File: src/rtl/adsr_envelope_gen.sv
// ADSR envelope generator.
// Produces one non-negative envelope sample per sample tick, gated by a note
// gate, and presents it over a valid/ready handshake to the amplitude
// modulator. The envelope level is an unsigned (DATA_WIDTH-1)-bit value.
// It is zero-extended onto the signed output word.
module adsr_envelope_gen #(
    parameter int DATA_WIDTH = 16
) (
    input  logic                         clk_i,
    input  logic                         rst_ni,
    input  logic                         tick_i,
    input  logic                         gate_i,
    input  logic        [DATA_WIDTH-2:0] attack_rate_i,
    input  logic        [DATA_WIDTH-2:0] decay_rate_i,
    input  logic        [DATA_WIDTH-2:0] sustain_level_i,
    input  logic        [DATA_WIDTH-2:0] release_rate_i,
    output logic signed [DATA_WIDTH-1:0] envelope_o,
    output logic                         valid_o,
    input  logic                         ready_i,
    output logic        [2:0]            state_o,
    output logic                         overrun_o
);

    // Width of the unsigned envelope level (sign bit excluded).
    localparam int LW = DATA_WIDTH - 1;

    // Full-scale level, 2^(DATA_WIDTH-1)-1.
    localparam logic [LW-1:0] MAX_LEVEL = '1;

    // The state encodings are visible on state_o, so they are fixed.
    typedef enum logic [2:0] {
        ST_IDLE    = 3'd0,
        ST_ATTACK  = 3'd1,
        ST_DECAY   = 3'd2,
        ST_SUSTAIN = 3'd3,
        ST_RELEASE = 3'd4
    } state_t;

    // ------------------------------------------------------------------
    // Registers and their next-state values
    // ------------------------------------------------------------------
    state_t        state_q,   state_d;
    logic [LW-1:0] level_q,   level_d;
    logic          gate_q,    gate_d;
    logic          valid_q,   valid_d;
    logic          overrun_q, overrun_d;

    // State after this cycle's gate event. The level rule is applied to it.
    state_t        gate_state;
    logic          gate_rise;

    // Arithmetic with one guard/borrow bit so no result can wrap.
    logic [LW:0]   attack_sum;
    logic [LW:0]   decay_diff;
    logic [LW:0]   release_diff;
    logic          decay_borrow;
    logic          release_borrow;

    // ------------------------------------------------------------------
    // State register: FSM state, level, registered gate and output flags
    // ------------------------------------------------------------------
    // Reset clears gate_q, so a gate that is already high when reset
    // releases is seen as a note-on.
    always_ff @(posedge clk_i or negedge rst_ni) begin
        if (!rst_ni) begin
            state_q   <= ST_IDLE;
            level_q   <= '0;
            gate_q    <= 1'b0;
            valid_q   <= 1'b0;
            overrun_q <= 1'b0;
        end else begin
            // NOTE: clocked state uses non-blocking assignments only. Every
            // flop then samples pre-edge values, whatever the statement order.
            state_q   <= state_d;
            level_q   <= level_d;
            gate_q    <= gate_d;
            valid_q   <= valid_d;
            overrun_q <= overrun_d;
        end
    end

    // ------------------------------------------------------------------
    // Gate handling: resolve note-on / note-off before any level update
    // ------------------------------------------------------------------
    // A rising edge retriggers ATTACK from any state. A low gate sends an
    // active note to RELEASE. IDLE and RELEASE ignore a low gate.
    always_comb begin
        // NOTE: every signal written in a combinational block gets a default
        // first. A missed branch then cannot infer a latch.
        gate_d     = gate_i;
        gate_rise  = gate_i & ~gate_q;
        gate_state = state_q;
        if (gate_rise) begin
            gate_state = ST_ATTACK;
        end else if (!gate_i) begin
            if (state_q == ST_ATTACK || state_q == ST_DECAY ||
                state_q == ST_SUSTAIN) begin
                gate_state = ST_RELEASE;
            end
        end
    end

    // ------------------------------------------------------------------
    // Saturating level arithmetic shared by the next-state logic
    // ------------------------------------------------------------------
    // The sum and differences carry one extra MSB. It is the overflow bit
    // in ATTACK and the borrow bit in DECAY and RELEASE.
    always_comb begin
        attack_sum     = {1'b0, level_q} + {1'b0, attack_rate_i};
        decay_diff     = {1'b0, level_q} - {1'b0, decay_rate_i};
        release_diff   = {1'b0, level_q} - {1'b0, release_rate_i};
        decay_borrow   = decay_diff[LW];
        release_borrow = release_diff[LW];
    end

    // ------------------------------------------------------------------
    // Next-state logic: level update and phase transitions on tick cycles
    // ------------------------------------------------------------------
    // Without a tick only the gate transition applies and the level holds.
    // With a tick, the rule of the post-gate state sets the new level. It
    // may also advance to the next phase in the same cycle.
    always_comb begin
        state_d = gate_state;
        level_d = level_q;
        if (tick_i) begin
            unique case (gate_state)
                ST_IDLE: begin
                    level_d = '0;
                end
                ST_ATTACK: begin
                    // A zero rate means an instantaneous attack.
                    if (attack_rate_i == '0 || attack_sum >= {1'b0, MAX_LEVEL}) begin
                        level_d = MAX_LEVEL;
                        state_d = ST_DECAY;
                    end else begin
                        level_d = attack_sum[LW-1:0];
                    end
                end
                ST_DECAY: begin
                    // Floor at the sustain level. A zero rate jumps straight
                    // to it.
                    if (decay_rate_i == '0 || decay_borrow ||
                        decay_diff[LW-1:0] <= sustain_level_i) begin
                        level_d = sustain_level_i;
                        state_d = ST_SUSTAIN;
                    end else begin
                        level_d = decay_diff[LW-1:0];
                    end
                end
                ST_SUSTAIN: begin
                    // Follows live sustain-level changes in either direction.
                    level_d = sustain_level_i;
                end
                ST_RELEASE: begin
                    // Floor at zero. Reaching zero ends the note.
                    if (release_rate_i == '0 || release_borrow ||
                        release_diff[LW-1:0] == '0) begin
                        level_d = '0;
                        state_d = ST_IDLE;
                    end else begin
                        level_d = release_diff[LW-1:0];
                    end
                end
                default: begin
                    level_d = '0;
                    state_d = ST_IDLE;
                end
            endcase
        end
    end

    // ------------------------------------------------------------------
    // Handshake: sample-valid tracking and overrun detection
    // ------------------------------------------------------------------
    // A tick always publishes a fresh sample. Without a tick, acceptance
    // retires the sample. A tick that lands on a held, unaccepted sample
    // overwrites it and flags an overrun. A tick in the acceptance cycle is
    // not an overrun.
    always_comb begin
        valid_d   = valid_q;
        overrun_d = 1'b0;
        if (tick_i) begin
            valid_d   = 1'b1;
            overrun_d = valid_q & ~ready_i;
        end else if (valid_q && ready_i) begin
            valid_d = 1'b0;
        end
    end

    // ------------------------------------------------------------------
    // Output logic: drive ports from the registered state
    // ------------------------------------------------------------------
    // The level changes only on a tick, and a tick also republishes the
    // sample. So the zero-extended level is the held output word and stays
    // stable until the next tick.
    always_comb begin
        envelope_o = {1'b0, level_q};
        valid_o    = valid_q;
        state_o    = state_q;
        overrun_o  = overrun_q;
    end

endmodule

File: config.mk
export PLATFORM = ihp-sg13g2
export DESIGN_NAME = adsr_envelope_gen
export DESIGN_NICKNAME = d
export VERILOG_FILES = /design/src/rtl/adsr_envelope_gen.sv
export SDC_FILE = /design/constraint.sdc
export NUM_CORES = 1
export LEC_CHECK = 0
export ABC_AREA = 0
export CAP_MARGIN = 20
export CORE_UTILIZATION = 60
export CTS_BUF_LIST = sg13g2_buf_4 sg13g2_buf_8 sg13g2_buf_16
export DETAILED_ROUTE_END_ITERATION = 7
export DONT_BUFFER_PORTS = 1
export GPL_TIMING_DRIVEN = 0
export PLACE_DENSITY = 0.84
export SYNTH_ARGS = -nofsm -noshare
export SYNTH_HDL_FRONTEND = slang
export SYNTH_SLANG_ARGS = --single-unit
File: constraint.sdc
create_clock -name clk_i -period 6.12 [get_ports clk_i]
set_input_delay 0.612 -clock clk_i [delete_from_list [all_inputs] [get_ports clk_i]]
set_output_delay 0.612 -clock clk_i [all_outputs]
set_load 0.01 [all_outputs]
File: ihp-sg13g2_excerpts/config.mk
# Some lines of ihp-sg13g2/config.mk
# The design's config.mk overrides what is set with ?=.
export DONT_USE_CELLS += \
sg13g2_lgcp_1 \
sg13g2_sighold \
sg13g2_slgcp_1 \
sg13g2_dfrbp_2
export MIN_ROUTING_LAYER    ?= Metal2
export MAX_ROUTING_LAYER    ?= Metal5
File: ihp-sg13g2_excerpts/tech.lef
# Some lines of ihp-sg13g2/lef/sg13g2_tech.lef
LAYER Metal2
  TYPE ROUTING ;
  DIRECTION VERTICAL ;
  PITCH 0.48 ;
  WIDTH 0.20 ;
END Metal2
LAYER Metal3
  TYPE ROUTING ;
  DIRECTION HORIZONTAL ;
  PITCH 0.42 ;
  WIDTH 0.20 ;
END Metal3
LAYER Metal4
  TYPE ROUTING ;
  DIRECTION VERTICAL ;
  PITCH 0.48 ;
  WIDTH 0.20 ;
END Metal4
LAYER Metal5
  TYPE ROUTING ;
  DIRECTION HORIZONTAL ;
  PITCH 0.42 ;
  WIDTH 0.20 ;
END Metal5
# Some lines of ihp-sg13g2/lef/sg13g2_stdcell.lef
SITE CoreSite
  CLASS CORE ;
  SIZE 0.48 BY 3.78 ;
END CoreSite
File: ihp-sg13g2_excerpts/setRC.tcl
# Some lines of ihp-sg13g2/setRC.tcl
# kohm/um and pF/um, for estimates until the routed wires are extracted.
set_layer_rc -layer Metal2 -resistance 2.53519E-03 -capacitance 1.69121E-04
set_layer_rc -layer Metal3 -resistance 1.54329E-03 -capacitance 1.82832E-04
set_layer_rc -layer Metal4 -resistance 6.31424E-04 -capacitance 1.66454E-04
set_layer_rc -layer Metal5 -resistance 6.84051E-04 -capacitance 8.57431E-05
set_wire_rc -signal -resistance 2.07259E-03 -capacitance 1.73072E-04
set_wire_rc -clock -resistance 2.48603E-03 -capacitance 1.44812E-04
File: ihp-sg13g2_excerpts/cells.lib
/* Excerpt of the cell library that the flow read, with its values unchanged. Cells: for some kinds
   of gate, the type with the most instances after synthesis of run 1. It also covers part of the
   worst setup path after synthesis of run 1. Some of that path's arcs have their delay table, with
   only the index points near the path's slews and loads. Of an arc's conditions, only those that
   set its delay on the path are kept. Everything else is left out. */
/* ihp-sg13g2/lib/sg13g2_stdcell_typ_1p20V_25C.lib */
library (sg13g2_stdcell_typ_1p20V_25C) {
  delay_model : table_lookup;
  capacitive_load_unit (1,pf);
  leakage_power_unit : "1pW";
  time_unit : "1ns";
  voltage_unit : "1V";
  nom_temperature : 25;
  nom_voltage : 1.2;
  operating_conditions (sg13g2_stdcell_typ_1p20V_25C) {
    process : 1;
    temperature : 25;
    voltage : 1.2;
  }
  lu_table_template (TIMING_DELAY_7x7ds1) {
    variable_1 : input_net_transition;
    variable_2 : total_output_net_capacitance;
  }
  cell (sg13g2_a21oi_1) {
    area : 9.072;
    cell_leakage_power : 114.477;
    pin (Y) {
      direction : "output";
      function : "!((A1*A2)+B1)";
    }
    pin (A1) {
      direction : "input";
      capacitance : 0.00301392;
      rise_capacitance : 0.00298592;
      fall_capacitance : 0.00304192;
    }
    pin (A2) {
      direction : "input";
      capacitance : 0.00304949;
      rise_capacitance : 0.00309582;
      fall_capacitance : 0.00300316;
    }
    pin (B1) {
      direction : "input";
      capacitance : 0.00287829;
      rise_capacitance : 0.0029488;
      fall_capacitance : 0.00280779;
    }
  }
  cell (sg13g2_a221oi_1) {
    area : 14.5152;
    pin (Y) {
      direction : "output";
      function : "!((A1*A2)+(B1*B2)+C1)";
      timing () {
        related_pin : "A1";
        timing_sense : negative_unate;
        timing_type : combinational;
        when : "(A2 * B1 * !B2 * !C1)";
        cell_rise (TIMING_DELAY_7x7ds1) {
          index_1 ("0.0186, 0.0966");
          index_2 ("0.001, 0.0234");
          values ( \
            "0.10679, 0.30735", \
            "0.135137, 0.3378" \
          );
        }
      }
    }
    pin (A1) {
      direction : "input";
      capacitance : 0.00296655;
      rise_capacitance : 0.00294125;
      fall_capacitance : 0.00299185;
    }
    pin (A2) {
      direction : "input";
      capacitance : 0.00300247;
      rise_capacitance : 0.00305076;
      fall_capacitance : 0.00295419;
    }
    pin (B1) {
      direction : "input";
      capacitance : 0.00292453;
      rise_capacitance : 0.00291621;
      fall_capacitance : 0.00293285;
    }
    pin (B2) {
      direction : "input";
      capacitance : 0.00302059;
      rise_capacitance : 0.00308525;
      fall_capacitance : 0.00295594;
    }
    pin (C1) {
      direction : "input";
      capacitance : 0.0028559;
      rise_capacitance : 0.00293337;
      fall_capacitance : 0.00277843;
    }
  }
  cell (sg13g2_buf_4) {
    area : 14.5152;
    pin (X) {
      direction : "output";
      function : "A";
      timing () {
        related_pin : "A";
        timing_sense : positive_unate;
        timing_type : combinational;
        cell_rise (TIMING_DELAY_7x7ds1) {
          index_1 ("0.0186, 0.0966, 0.174");
          index_2 ("0.001, 0.0936");
          values ( \
            "0.0708627, 0.146472", \
            "0.112562, 0.189354", \
            "0.142069, 0.221334" \
          );
        }
      }
    }
    pin (A) {
      direction : "input";
      capacitance : 0.00370215;
      rise_capacitance : 0.0038592;
      fall_capacitance : 0.00354511;
    }
  }
  cell (sg13g2_buf_8) {
    area : 23.5872;
    pin (X) {
      direction : "output";
      function : "A";
      timing () {
        related_pin : "A";
        timing_sense : positive_unate;
        timing_type : combinational;
        cell_rise (TIMING_DELAY_7x7ds1) {
          index_1 ("0.0186, 0.0966");
          index_2 ("0.001, 0.1872, 0.312");
          values ( \
            "0.0558704, 0.128711, 0.172578", \
            "0.0936785, 0.167695, 0.211413" \
          );
        }
      }
    }
    pin (A) {
      direction : "input";
      capacitance : 0.00856578;
      rise_capacitance : 0.00870885;
      fall_capacitance : 0.00842272;
    }
  }
  cell (sg13g2_mux2_1) {
    area : 18.144;
    pin (X) {
      direction : "output";
      function : "(!S*A0)+(S*A1)";
      timing () {
        related_pin : "S";
        timing_sense : negative_unate;
        timing_type : combinational;
        when : "(A0 * !A1)";
        cell_fall (TIMING_DELAY_7x7ds1) {
          index_1 ("0.0186, 0.0966, 0.174");
          index_2 ("0.001, 0.0234");
          values ( \
            "0.138607, 0.204684", \
            "0.171992, 0.237997", \
            "0.193266, 0.259153" \
          );
        }
      }
    }
    pin (A0) {
      direction : "input";
      capacitance : 0.00278055;
      rise_capacitance : 0.00282301;
      fall_capacitance : 0.00273808;
    }
    pin (A1) {
      direction : "input";
      capacitance : 0.00288461;
      rise_capacitance : 0.0029269;
      fall_capacitance : 0.00284232;
    }
    pin (S) {
      direction : "input";
      capacitance : 0.00505031;
      rise_capacitance : 0.00509659;
      fall_capacitance : 0.00500403;
    }
  }
  cell (sg13g2_nand2_1) {
    area : 7.2576;
    cell_leakage_power : 81.2456;
    pin (Y) {
      direction : "output";
      function : "!(A*B)";
    }
    pin (A) {
      direction : "input";
      capacitance : 0.00288593;
      rise_capacitance : 0.00292764;
      fall_capacitance : 0.00284422;
    }
    pin (B) {
      direction : "input";
      capacitance : 0.00297812;
      rise_capacitance : 0.00309603;
      fall_capacitance : 0.0028602;
    }
  }
  cell (sg13g2_nand3_1) {
    area : 9.072;
    pin (Y) {
      direction : "output";
      function : "!(A*B*C)";
      timing () {
        related_pin : "C";
        timing_sense : negative_unate;
        timing_type : combinational;
        cell_rise (TIMING_DELAY_7x7ds1) {
          index_1 ("0.0186, 0.0966");
          index_2 ("0.001, 0.0234");
          values ( \
            "0.0313866, 0.0958941", \
            "0.0617536, 0.139592" \
          );
        }
      }
    }
    pin (A) {
      direction : "input";
      capacitance : 0.00287977;
      rise_capacitance : 0.00291574;
      fall_capacitance : 0.0028438;
    }
    pin (B) {
      direction : "input";
      capacitance : 0.00300949;
      rise_capacitance : 0.00311491;
      fall_capacitance : 0.00290407;
    }
    pin (C) {
      direction : "input";
      capacitance : 0.00297917;
      rise_capacitance : 0.00310025;
      fall_capacitance : 0.00285809;
    }
  }
  cell (sg13g2_nor2_1) {
    area : 7.2576;
    cell_leakage_power : 82.9235;
    pin (Y) {
      direction : "output";
      function : "!(A+B)";
    }
    pin (A) {
      direction : "input";
      capacitance : 0.00304068;
      rise_capacitance : 0.00301218;
      fall_capacitance : 0.00306918;
    }
    pin (B) {
      direction : "input";
      capacitance : 0.00291906;
      rise_capacitance : 0.00299277;
      fall_capacitance : 0.00284534;
    }
  }
  cell (sg13g2_nor3_2) {
    area : 16.3296;
    pin (Y) {
      direction : "output";
      function : "!(A+B+C)";
      timing () {
        related_pin : "A";
        timing_sense : negative_unate;
        timing_type : combinational;
        cell_fall (TIMING_DELAY_7x7ds1) {
          index_1 ("0.0186, 0.0966");
          index_2 ("0.001, 0.0468, 0.078");
          values ( \
            "0.0262725, 0.0810748, 0.116136", \
            "0.0566135, 0.128272, 0.165481" \
          );
        }
      }
    }
    pin (A) {
      direction : "input";
      capacitance : 0.00575969;
      rise_capacitance : 0.00569391;
      fall_capacitance : 0.00582547;
    }
    pin (B) {
      direction : "input";
      capacitance : 0.0057518;
      rise_capacitance : 0.00575015;
      fall_capacitance : 0.00575344;
    }
    pin (C) {
      direction : "input";
      capacitance : 0.00557185;
      rise_capacitance : 0.00574315;
      fall_capacitance : 0.00540054;
    }
  }
  cell (sg13g2_o21ai_1) {
    area : 9.072;
    cell_leakage_power : 126.64;
    pin (Y) {
      direction : "output";
      function : "!((A1+A2)*B1)";
    }
    pin (A1) {
      direction : "input";
      capacitance : 0.00337155;
      rise_capacitance : 0.00346418;
      fall_capacitance : 0.00327892;
    }
    pin (A2) {
      direction : "input";
      capacitance : 0.0033406;
      rise_capacitance : 0.00352754;
      fall_capacitance : 0.00315366;
    }
    pin (B1) {
      direction : "input";
      capacitance : 0.00320963;
      rise_capacitance : 0.00329962;
      fall_capacitance : 0.00311964;
    }
  }
  cell (sg13g2_or4_1) {
    area : 14.5152;
    pin (X) {
      direction : "output";
      function : "(A+B+C+D)";
      timing () {
        related_pin : "B";
        timing_sense : positive_unate;
        timing_type : combinational;
        cell_rise (TIMING_DELAY_7x7ds1) {
          index_1 ("0.0966, 0.174");
          index_2 ("0.001, 0.0234");
          values ( \
            "0.108124, 0.176745", \
            "0.13646, 0.206272" \
          );
        }
      }
    }
    pin (A) {
      direction : "input";
      capacitance : 0.00258785;
      rise_capacitance : 0.00260102;
      fall_capacitance : 0.00257468;
    }
    pin (B) {
      direction : "input";
      capacitance : 0.00249715;
      rise_capacitance : 0.00253225;
      fall_capacitance : 0.00246206;
    }
    pin (C) {
      direction : "input";
      capacitance : 0.00246439;
      rise_capacitance : 0.00251537;
      fall_capacitance : 0.00241342;
    }
    pin (D) {
      direction : "input";
      capacitance : 0.00238229;
      rise_capacitance : 0.00248657;
      fall_capacitance : 0.00227801;
    }
  }
  cell (sg13g2_xnor2_1) {
    area : 14.5152;
    cell_leakage_power : 194.767;
    pin (Y) {
      direction : "output";
      function : "!(A^B)";
    }
    pin (A) {
      direction : "input";
      capacitance : 0.00562179;
      rise_capacitance : 0.00565498;
      fall_capacitance : 0.0055886;
    }
    pin (B) {
      direction : "input";
      capacitance : 0.00508831;
      rise_capacitance : 0.00510961;
      fall_capacitance : 0.00506701;
    }
  }
}
Yosys cells after proc, flatten, opt, wreduce, memory -nomap -nowiden
Index checks and enable logic that the tools add are counted.
Widths: inputs -> output; s select.
- equality and inequality tests: 7
- bitwise logic cells: 4
- reductions and logical operators: 15
- $lt $le $gt $ge: 2
- multiplexer cells: 15
- add/sub/neg operators: 3
- operators with widths (kind ; count):
    $logic_not 15->1 ; 4
    $pmux 15 s4 ; 1
    $mux 15 ; 3
    $sub 15x15->16 ; 2
    $mux 3 ; 7
    $add 15x15->16 ; 1
    $ge 16x15->1 const B ; 1
    $le 15x15->1 ; 1
    $eq 3x2->1 const B ; 4
    $pmux 3 s4 ; 1
    $logic_or 1x1->1 ; 7
    $eq 3x1->1 const B ; 2
    $eq 3x3->1 const B ; 1
    $logic_not 3->1 ; 1
    $mux 1 ; 3
    $and 1x1->1 ; 2
    $not 1->1 ; 2
    $reduce_bool 2->1 ; 1
    $reduce_or 2->1 ; 1
    $logic_and 1x1->1 ; 1
- bits of input ports: 65
- bits in registers: 21
- output and inout bits: 21

Logic depth before layout (Yosys ltp)
Gate-level depths: netlist of run 1.
- depth in word-level cells: 10
- depth in mapped cells: 18
- depth with buffers taken out: 12

Least setup slack after synthesis of run 1
OpenSTA, ideal clock, no wires.
- path type: in2reg
- from: input decay_rate_i[0]
- to: register level_q[13]
- path buffers: 3
- setup slack: 3.739 ns
- arrival: 2.264 ns
- cell stages on the path: 15
- library setup time: 0.117 ns
- required time: 6.003 ns
- cells stage by stage: nand2b_2 > a221oi_1 > or4_1 > buf_8 > nand3_1 > buf_4 > a221oi_1 > mux2_1 > nand3_1 > nor3_2 > nor3_1 > a21o_1 > buf_4 > mux2_1 > nand2_1
- longest elaborated chain between the ends: 5
- RTL lines (what ; line ; source):
    start, declared ; 14 ; input logic [DATA_WIDTH-2:0] decay_rate_i,
    $sub 15x15->16 / $logic_not 15->1 (equally long branches) ; 110, 142 ;
    $le 15x15->1 / $logic_or 1x1->1 (equally long branches) ; 143, 142 ;
    $logic_or 1x1->1 ; 142 ; if (decay_rate_i == '0 || decay_borrow ||
    $mux 15 * ; 142 ;
    $pmux 15 s4 * ; 126 ; unique case (gate_state)
    end signal, assigned ; 75 ; level_q <= level_d;
    end, declared ; 43 ; logic [LW-1:0] level_q, level_d;
Mark *: on every way between the ends. The rest lies on a longest branch, timed or not.
A chain may end at the register's enable or synchronous reset.

Worst setup path in the final report of run 1
- from: register level_q[5]
- to: register level_q[6]
- longest elaborated chain between the ends: 5
- RTL lines (what ; line ; source):
    $add 15x15->16, or another cell as far along ; 109 ; attack_sum = {1'b0, level_q} + {1'b0, attack_rate_i};
    $ge 16x15->1, or another cell as far along ; 132 ; if (attack_rate_i == '0 || attack_sum >= {1'b0, MAX_LEVEL}) begin
    $logic_or 1x1->1 (on tied branches) ; 132, 142, 156 ;
    $mux 15 (on tied branches) ; 132, 142, 156 ;
    $pmux 15 s4 * ; 126 ;
Marks and branches as above.

Use of the excerpt's cells after synthesis of run 1
- instances and area (library cell ; count ; total area (µm²)):
    o21ai_1 ; 81 ; 734.8
    nand2_1 ; 71 ; 515.3
    nor2_1 ; 59 ; 428.2
    xnor2_1 ; 46 ; 667.7
    a21oi_1 ; 46 ; 417.3
    nand3_1 ; 34 ; 308.4
    a221oi_1 ; 27 ; 391.9
    buf_4 ; 12 ; 174.2
    mux2_1 ; 9 ; 163.3
    buf_8 ; 8 ; 188.7
    or4_1 ; 4 ; 58.1
    nor3_2 ; 1 ; 16.3
    other types (25) ; 405 ; 4763.3
    all cells ; 803 ; 8827.5

Slew, load and delay along the worst setup path after synthesis of run 1
OpenSTA, ideal clock, no wires.
- path type: in2reg
- arrival at the input port: 0.6120 ns
- arc by arc (library cell ; pins ; transitions ; input slew (ns) ; fanout ; load capacitance (pF) ; arc delay (ns) ; arrival at the output (ns)):
    nand2b_2 ; B -> Y ; rise -> fall ; 0.0000 ; 4 ; 0.0117 ; 0.0452 ; 0.6572
    a221oi_1 ; B2 -> Y ; fall -> rise ; 0.0508 ; 2 ; 0.0051 ; 0.1559 ; 0.8131
    or4_1 ; B -> X ; rise -> rise ; 0.1340 ; 1 ; 0.0087 ; 0.1456 ; 0.9587
    buf_8 ; A -> X ; rise -> rise ; 0.0500 ; 5 ; 0.0153 ; 0.0767 ; 1.0354
    nand3_1 ; C -> Y ; rise -> fall ; 0.0227 ; 1 ; 0.0036 ; 0.0739 ; 1.1094
    buf_4 ; A -> X ; fall -> fall ; 0.0594 ; 7 ; 0.0231 ; 0.0975 ; 1.2068
    a221oi_1 ; A1 -> Y ; fall -> rise ; 0.0337 ; 2 ; 0.0074 ; 0.1694 ; 1.3763
    mux2_1 ; S -> X ; rise -> fall ; 0.1608 ; 1 ; 0.0029 ; 0.1951 ; 1.5714
    nand3_1 ; C -> Y ; fall -> rise ; 0.0356 ; 2 ; 0.0086 ; 0.0610 ; 1.6323
    nor3_2 ; A -> Y ; rise -> fall ; 0.0574 ; 2 ; 0.0060 ; 0.0483 ; 1.6807
    nor3_1 ; B -> Y ; fall -> rise ; 0.0403 ; 2 ; 0.0090 ; 0.1499 ; 1.8306
    a21o_1 ; A2 -> X ; rise -> rise ; 0.1595 ; 1 ; 0.0039 ; 0.1468 ; 1.9774
    buf_4 ; A -> X ; rise -> rise ; 0.0348 ; 9 ; 0.0288 ; 0.1023 ; 2.0797
    mux2_1 ; S -> X ; rise -> fall ; 0.0461 ; 1 ; 0.0028 ; 0.1558 ; 2.2355
    nand2_1 ; A -> Y ; fall -> rise ; 0.0360 ; 1 ; 0.0014 ; 0.0287 ; 2.2642
- arrival: 2.2642 ns
- required time: 6.0032 ns
- setup slack: 3.7390 ns

==> results of run 1 <==
==> registers in the layout, indices dropped and copies added, names as in the netlist <==
name	flops
overrun_o	1
state_o	3
valid_o	1
gate_q	1
level_q	15
==> routing by layer <==
layer   GRT usage, %  part of all wire, %  up-vias
Metal5             0                 0.29        -
Metal3          20.6                   43      447
Metal1             -                    -     2900
Metal4          1.31                   11       13
Metal2          33.6                   45     2829
==> worst min-delay path, cell delays in order (launching register included) <==
cell and delay (ps):
dfrbpq_1 210, nor2b_1 90, and2_1 70
==> final cells by class <==
cell class | count | area share (%)
buffer | 72 | 8.40
clock buffer | 5 | 0.794
clock inverter | 3 | 0.179
inverter | 44 | 2.64
multi-input combinational | 665 | 74.3
sequential | 21 | 11.3
tie | 1 | 0.0794
timing repair buffer | 30 | 2.38
==> through the flow <==
stage / cells / cell area, sq um / hold WS (ps) / power [W]
2_1_floorplan: 803 / 8830 / 340 / 0.000993
3_3_place_gp: 803 / 8830 / 376 / 0.00115
3_5_place_dp: 833 / 9050 / 385 / 0.00121
4_1_cts: 841 / 9140 / 399 / 0.00129
5_1_grt: 841 / 9140 / 424 / 0.00140
6_report: 841 / 9140 / 394 / 0.00131
==> cell families after synthesis <==
family / after synthesis / share of synthesized area (%)
xor+xnor: 65 / 10.7
compound gates: 212 / 25.2
buf+inv: 116 / 11.4
simple gates: 379 / 39.1
other cells: 1 / 0.0822
flops: 21 / 11.7
mux: 9 / 1.85
==> synthesized netlist by cell type (all sizes together) (17+ instances only) <==
cell type	count
o21ai	81
buf	72
nand2	71
nor2	59
a21oi	49
nand2b	46
xnor2	46
inv	44
a22oi	35
nand3	34
nor3	33
a221oi	27
nor2b	23
and2	22
dfrbpq	21
a21o	20
nand4	19
xor2	19
nor4	17
==> power by group through the flow <==
stage	clock network, W	logic, W	registers (W)
after floorplan	0	0.000727	0.000265
after global placement	0	0.000865	0.000282
after detailed placement	0	0.000929	0.000284
after CTS	0.0000686	0.000936	0.000282
after global routing	0.0000737	0.00104	0.000286
final	0.0000706	0.000964	0.000280
==> final timing paths <==
kind,end,slack [ps],cells past startpoint
worst min-delay path,overrun_o,390,2
worst max register to register,level_q[6],3000,20
min in group asynchronous,level_q[12],510,0
max in group asynchronous,level_q[1],5580,0
worst min register to register,overrun_o,390,2
worst max-delay path,level_q[6],3000,20
==> results.txt, run 1 <==
----------------------------------------------------
[Timing]
  Period Utilization, post-route ... 51.0%
  Top achievable clock speed ... 0.320 GHz
  Setup skew after layout ... 4.91 ps
  Setup Total Neg Slack ... 0 ps
  Number of max-fanout violations in the final report ... 0
  Max_slew headroom ... 87.7%
  Setup violation total in the final timing report ... 0
  Pin slew with the least headroom to its limit ... 308 ps
  Setup repair after global routing missed its margin ... false
  Number of slew-limit violations in the final report ... 0
  Worst Slack Setup Final ... 3000 ps
  Final critical delay including setup and external delays ... 3120 ps
  Final count of hold timing violations ... 0

[Yosys]
  Cells after Synth ... 803
  Mean area per synthesized cell ... 11.0 sq um
  Primary FF master, synth ... dfrbpq_1
  Yosys warning count ... 1
  Share of synthesized area occupied by flip-flops and latches ... 11.7%
  Cell variety after synth ... 37
  Combined area of all synthesized cells ... 0.00883 sq mm
  Area contributors post-synth ... dfrbpq_1, o21ai_1, xnor2_1, nand2_1, nor2_1
  Seq cells post-synth ... 21
  Syn nets ... 868
  Top cell type's share of synthesized area ... 11.7%
  Largest area contributor in the synthesized netlist ... dfrbpq_1

[Detailed routing]
  Remaining antenna violation count ... 0
  Drt initial violations ... 572
  Average via count per standard cell ... 7.36
  1st-pass router iterations ... 4
  Metal4 Routed Length ... 2750 um
  Routed wire per std cell ... 29.4 um
  Metal3 WL post-DR ... 10800 um
  Wire length on Metal2 ... 11100 um
  DRC ... 0
  Total detailed-routing wirelength ... 24700 um
  Via count ... 6189

[Clock network]
  CTS tree ... built
  CTS Sinks ... 21
  Number of gates resized after CTS ... 0
  TritonCTS Buffers ... 5
  Post CTS Setup Buffer Count ... 0
  CTS hold repair buffers ... 0
  CTS Buffer Depth ... 2
  Clock latency on the worst-skew pair ... 200 ps
  Clock tree root driver cell ... buf_4
  Maximum level of the CTS H-tree ... 2
  Clock transition at path regs ... 50 ps

[GRT]
  Via count of the first global-routing pass ... 5667
  Largest net degree at the start of global routing ... 22
  Global-route wire length before repair ... 38100 um
  Number of antenna violations at the first check in global routing ... 0
  Total congestion overflow after global routing ... 0
  All-layer global routing usage ... 13.5%

[Critical path]
  Kind of cell adding the most delay to the critical path ... buffers and inverters
  Launch point of the worst path ... level_q[5]
  Most common cell type on the critical path ... buf_1
  Element type at the critical path start ... flip-flop
  Kind of end point of the critical path ... flip-flop
  Count of buffer and inverter cells on the critical path ... 8
  Maximum single-stage delay on the critical path ... 310 ps
  Maximum fanout encountered on the critical timing path ... 8
  Worst endpoint data arrival time ... 3180 ps
  Sequence of cells on the critical path ... buf_8 -> buf_1 -> nand2b_1 -> a21oi_1 -> or2_1 -> a221oi_1 -> buf_2 -> a22oi_1 -> nand3b_1 -> buf_1 -> xnor2_1 -> a221oi_1 -> nor2_1 -> a21oi_2 -> buf_8 -> buf_1 -> buf_8 -> buf_1 -> a22oi_1 -> o21ai_1
  Worst r2r src ... level_q[5]
  Crit path required time ... 6170 ps
  CP Class ... reg -> reg
  Cell type of the slowest stage on the worst timing path ... dfrbpq_1

[Finish]
  Sequential cell area ... 0.00103 sq mm
  Antenna fix cells ... 0
  Share of layout cells above drive strength 1 ... 5.95%
  Area of the multi-input gates ... 0.00678 sq mm
  Number of filler cells placed in the layout ... 785
  Most common cell after layout, fill and taps aside ... o21ai_1
  Growth of design area from synthesis to finish ... 3.47%
  Net count of the finished layout ... 905
  Util after Layout ... 64.5%
  Commonest cells after routing, fill and taps aside ... o21ai_1, nand2_1, buf_1

[Floorplanning]
  IO Count ... 86
  Area of the core region ... 0.0142 sq mm
  Num rows ... 31
  Chip Width ... 156 um
  Effective utilization at floorplan ... 62.3%
  Area enclosed by the die boundary ... 0.0244 sq mm
  Number of well taps ... 0
  Die outline height ... 156 um

[Power]
  Internal power summed over all cells ... 0.000667 W
  Leak pwr ... 358 nW
  Total power per unit cell area ... 144 mW/mm^2
  Switching share of total power ... 49.3%
  Max VDD drop ... 3.71 mV
  Switching power total ... 0.000647 W
  Sequential group share of total power ... 21.3%
  Gate power share ... 73.3%
  Clock network power share ... 5.4%

[Min path]
  Path class of the lowest-slack min-delay path ... reg -> reg
  Source of the worst hold timing path ... valid_o

[Outcome]
  Outcome ... complete, no violations

[Placed design]
  Port bufs ... 0
  Placement Setup Slack ... 2990 ps
  Final estimated routing congestion in global placement ... 0.511
  HPWL after detailed placement ... 20900 um

[Flow run]
  Reported max-cap violation count ... 0

----------------------------------------------------
(Power assumes the default switching activity.)
==> run 2: changes to the inputs <==
==> constraint.sdc (replaced) <==
create_clock -name clk_i -period 2.94 [get_ports clk_i]
set_input_delay 0.294 -clock clk_i [delete_from_list [all_inputs] [get_ports clk_i]]
set_output_delay 0.294 -clock clk_i [all_outputs]
set_load 0.01 [all_outputs]
==> results.txt, run 2 (synthesized netlist as in run 1, its figures left out) <==
----------------------------------------------------
[Timing]
  Worst Hold Margin ... 126 ps
  Setup skew after layout ... 5.55 ps
  Pin slew with the least headroom to its limit ... 293 ps
  Top achievable clock speed ... 0.357 GHz
  Setup repair after global routing missed its margin ... false
  Setup violation total in the final timing report ... 0
  Number of slew-limit violations in the final report ... 0
  Setup Total Neg Slack ... 0 ps
  Period Utilization, post-route ... 95.3%
  Number of max-fanout violations in the final report ... 0
  Final critical delay including setup and external delays ... 2800 ps
  Final count of hold timing violations ... 0
  Max_slew headroom ... 88.3%

[Detailed routing]
  Wire length on Metal2 ... 11000 um
  Drt initial violations ... 570
  Remaining antenna violation count ... 0
  Routed wire per std cell ... 29.3 um
  1st-pass router iterations ... 5
  DRC ... 0
  Average via count per standard cell ... 7.32
  Metal4 Routed Length ... 3010 um
  Total detailed-routing wirelength ... 24800 um
  Via count ... 6195
  Metal3 WL post-DR ... 10800 um

[Critical path]
  Critical path depth in cells ... 16
  Kind of end point of the critical path ... flip-flop
  Sequence of cells on the critical path ... buf_4 -> buf_2 -> nor2_1 -> or4_1 -> nor3_1 -> a21o_1 -> a221oi_1 -> a221oi_1 -> or3_1 -> a21oi_1 -> o21ai_1 -> buf_4 -> buf_1 -> nand3b_1 -> a22oi_1 -> o21ai_1
  Worst r2r src ... level_q[7]
  Count of cells along the worst register-to-register path ... 16
  Launch point of the worst path ... level_q[7]
  Cell type of the slowest stage on the worst timing path ... a221oi_1
  Worst reg2reg setup slack ... 140 ps
  Crit path required time ... 2990 ps
  CP Class ... reg -> reg
  Maximum single-stage delay on the critical path ... 290 ps
  Maximum fanout encountered on the critical timing path ... 8
  Count of buffer and inverter cells on the critical path ... 4
  Kind of cell adding the most delay to the critical path ... compound AO/OA/AOI/OAI gates
  Reg-to-reg endpoint ... level_q[6]
  Timing endpoint of the critical path ... level_q[6]
  Element type at the critical path start ... flip-flop
  Worst endpoint data arrival time ... 2860 ps

[Finish]
  Most common cell after layout, fill and taps aside ... o21ai_1
  Sequential cell area ... 0.00103 sq mm
  Antenna fix cells ... 0
  Util after Layout ... 65.0%
  Commonest cells after routing, fill and taps aside ... o21ai_1, nand2_1, nor2_1
  Number of flip-flops under the largest register name ... 15
  Area of the multi-input gates ... 0.00678 sq mm
  Growth of design area from synthesis to finish ... 4.30%
  Share of layout cells above drive strength 1 ... 7.92%
  Register bank with the most flops ... level_q
  Net count of the finished layout ... 910
  Number of filler cells placed in the layout ... 770
  Final Non-Filler Cells ... 846

[Clock network]
  CTS tree ... built
  Clock transition at path regs ... 50 ps
  CTS Sinks ... 21
  Maximum level of the CTS H-tree ... 2
  CTS hold repair buffers ... 0
  TritonCTS Buffers ... 5
  Clock tree root driver cell ... buf_4
  Clock latency on the worst-skew pair ... 200 ps
  CTS Buffer Depth ... 2

[GRT]
  Largest net degree at the start of global routing ... 22
  Via count of the first global-routing pass ... 5673
  All-layer global routing usage ... 13.5%
  Total congestion overflow after global routing ... 0
  Number of antenna violations at the first check in global routing ... 0
  Global-route wire length before repair ... 38100 um

[Power]
  Max VDD drop ... 7.71 mV
  Total power per unit cell area ... 300 mW/mm^2
  Leak pwr ... 357 nW

[Placed design]
  Final estimated routing congestion in global placement ... 0.511
  Port bufs ... 0
  DP Cell Count ... 833
  HPWL after detailed placement ... 20900 um

[Floorplanning]
  Num rows ... 31
  Number of well taps ... 0
  Area enclosed by the die boundary ... 0.0244 sq mm
  Effective utilization at floorplan ... 62.3%
  Die outline height ... 156 um
  Chip Width ... 156 um
  Area of the core region ... 0.0142 sq mm
  IO Count ... 86

[Min path]
  Source of the worst hold timing path ... gate_i
  Path class of the lowest-slack min-delay path ... in -> reg

[Outcome]
  Outcome ... complete, no violations

[Flow run]
  Reported max-cap violation count ... 0

----------------------------------------------------
[run 2: cell types whose count changed in the layout (fill, tap and decap cells not counted), sizes merged]
cell / delta
buf: +5
[run 2: worst min path at each step]
| stage | end | slack, ps | cells past startpoint |
|---|---|---|---|
| 2_1_floorplan | gate_q | 330 | 0 |
| 3_3_place_gp | gate_q | 330 | 0 |
| 3_5_place_dp | gate_q | 330 | 0 |
| 4_1_cts | gate_q | 130 | 0 |
| 5_1_grt | gate_q | 110 | 0 |
| 6_report | gate_q | 130 | 0 |
[run 2: layout make-up]
| type | count | area share [%] |
|---|---|---|
| multi-input cells | 665 | 73.7 |
| tie cells | 1 | 0.0788 |
| inverters | 44 | 2.62 |
| clock inverters | 3 | 0.177 |
| plain buffers | 72 | 8.33 |
| repair buffers | 35 | 3.09 |
| flip-flops and latches | 21 | 11.2 |
| clock buffers | 5 | 0.788 |
[run 2: per-stage QoR]
stage               power [W]  cell area, sq um  setup WS (ps)
floorplan             0.00207              8830            877
global placement      0.00239              8830            526
detailed placement    0.00253              9050          -94.1
CTS                   0.00268              9140           2.84
global route          0.00295              9210           1.83
finish                0.00276              9210            137
[run 2: where the power goes]
group	switching [W]	total (W)	internal, W
sequential	0.0000905	0.000587	0.000496
clock	0.0000787	0.000145	0.0000661
combinational	0.00118	0.00203	0.000851
[run 2: worst register-to-register path, stage delays in order (launching register included)]
cell and delay [ps]:
dfrbpq_1 280, buf_4 160, buf_2 150, nor2_1 80, or4_1 210, nor3_1 190
a21o_1 190, a221oi_1 90, a221oi_1 290, or3_1 160, a21oi_1 150, o21ai_1 150
buf_4 120, buf_1 160, nand3b_1 120, a22oi_1 80, o21ai_1 80
[run 2: what timing repair did]
action / 4_1_cts / 5_1_grt
setup buffers: 0 / 5
pin swaps: 0 / 3
gates resized for setup: 3 / 15
setup endpoints to repair: 6 / 14
[run 2: layer usage]
| layer | part of all wire [%] | track usage, % |
|---|---|---|
| Metal2 | 44 | 33.6 |
| Metal3 | 43 | 20.6 |
| Metal5 | 0.21 | 0 |
| Metal4 | 12 | 1.31 |
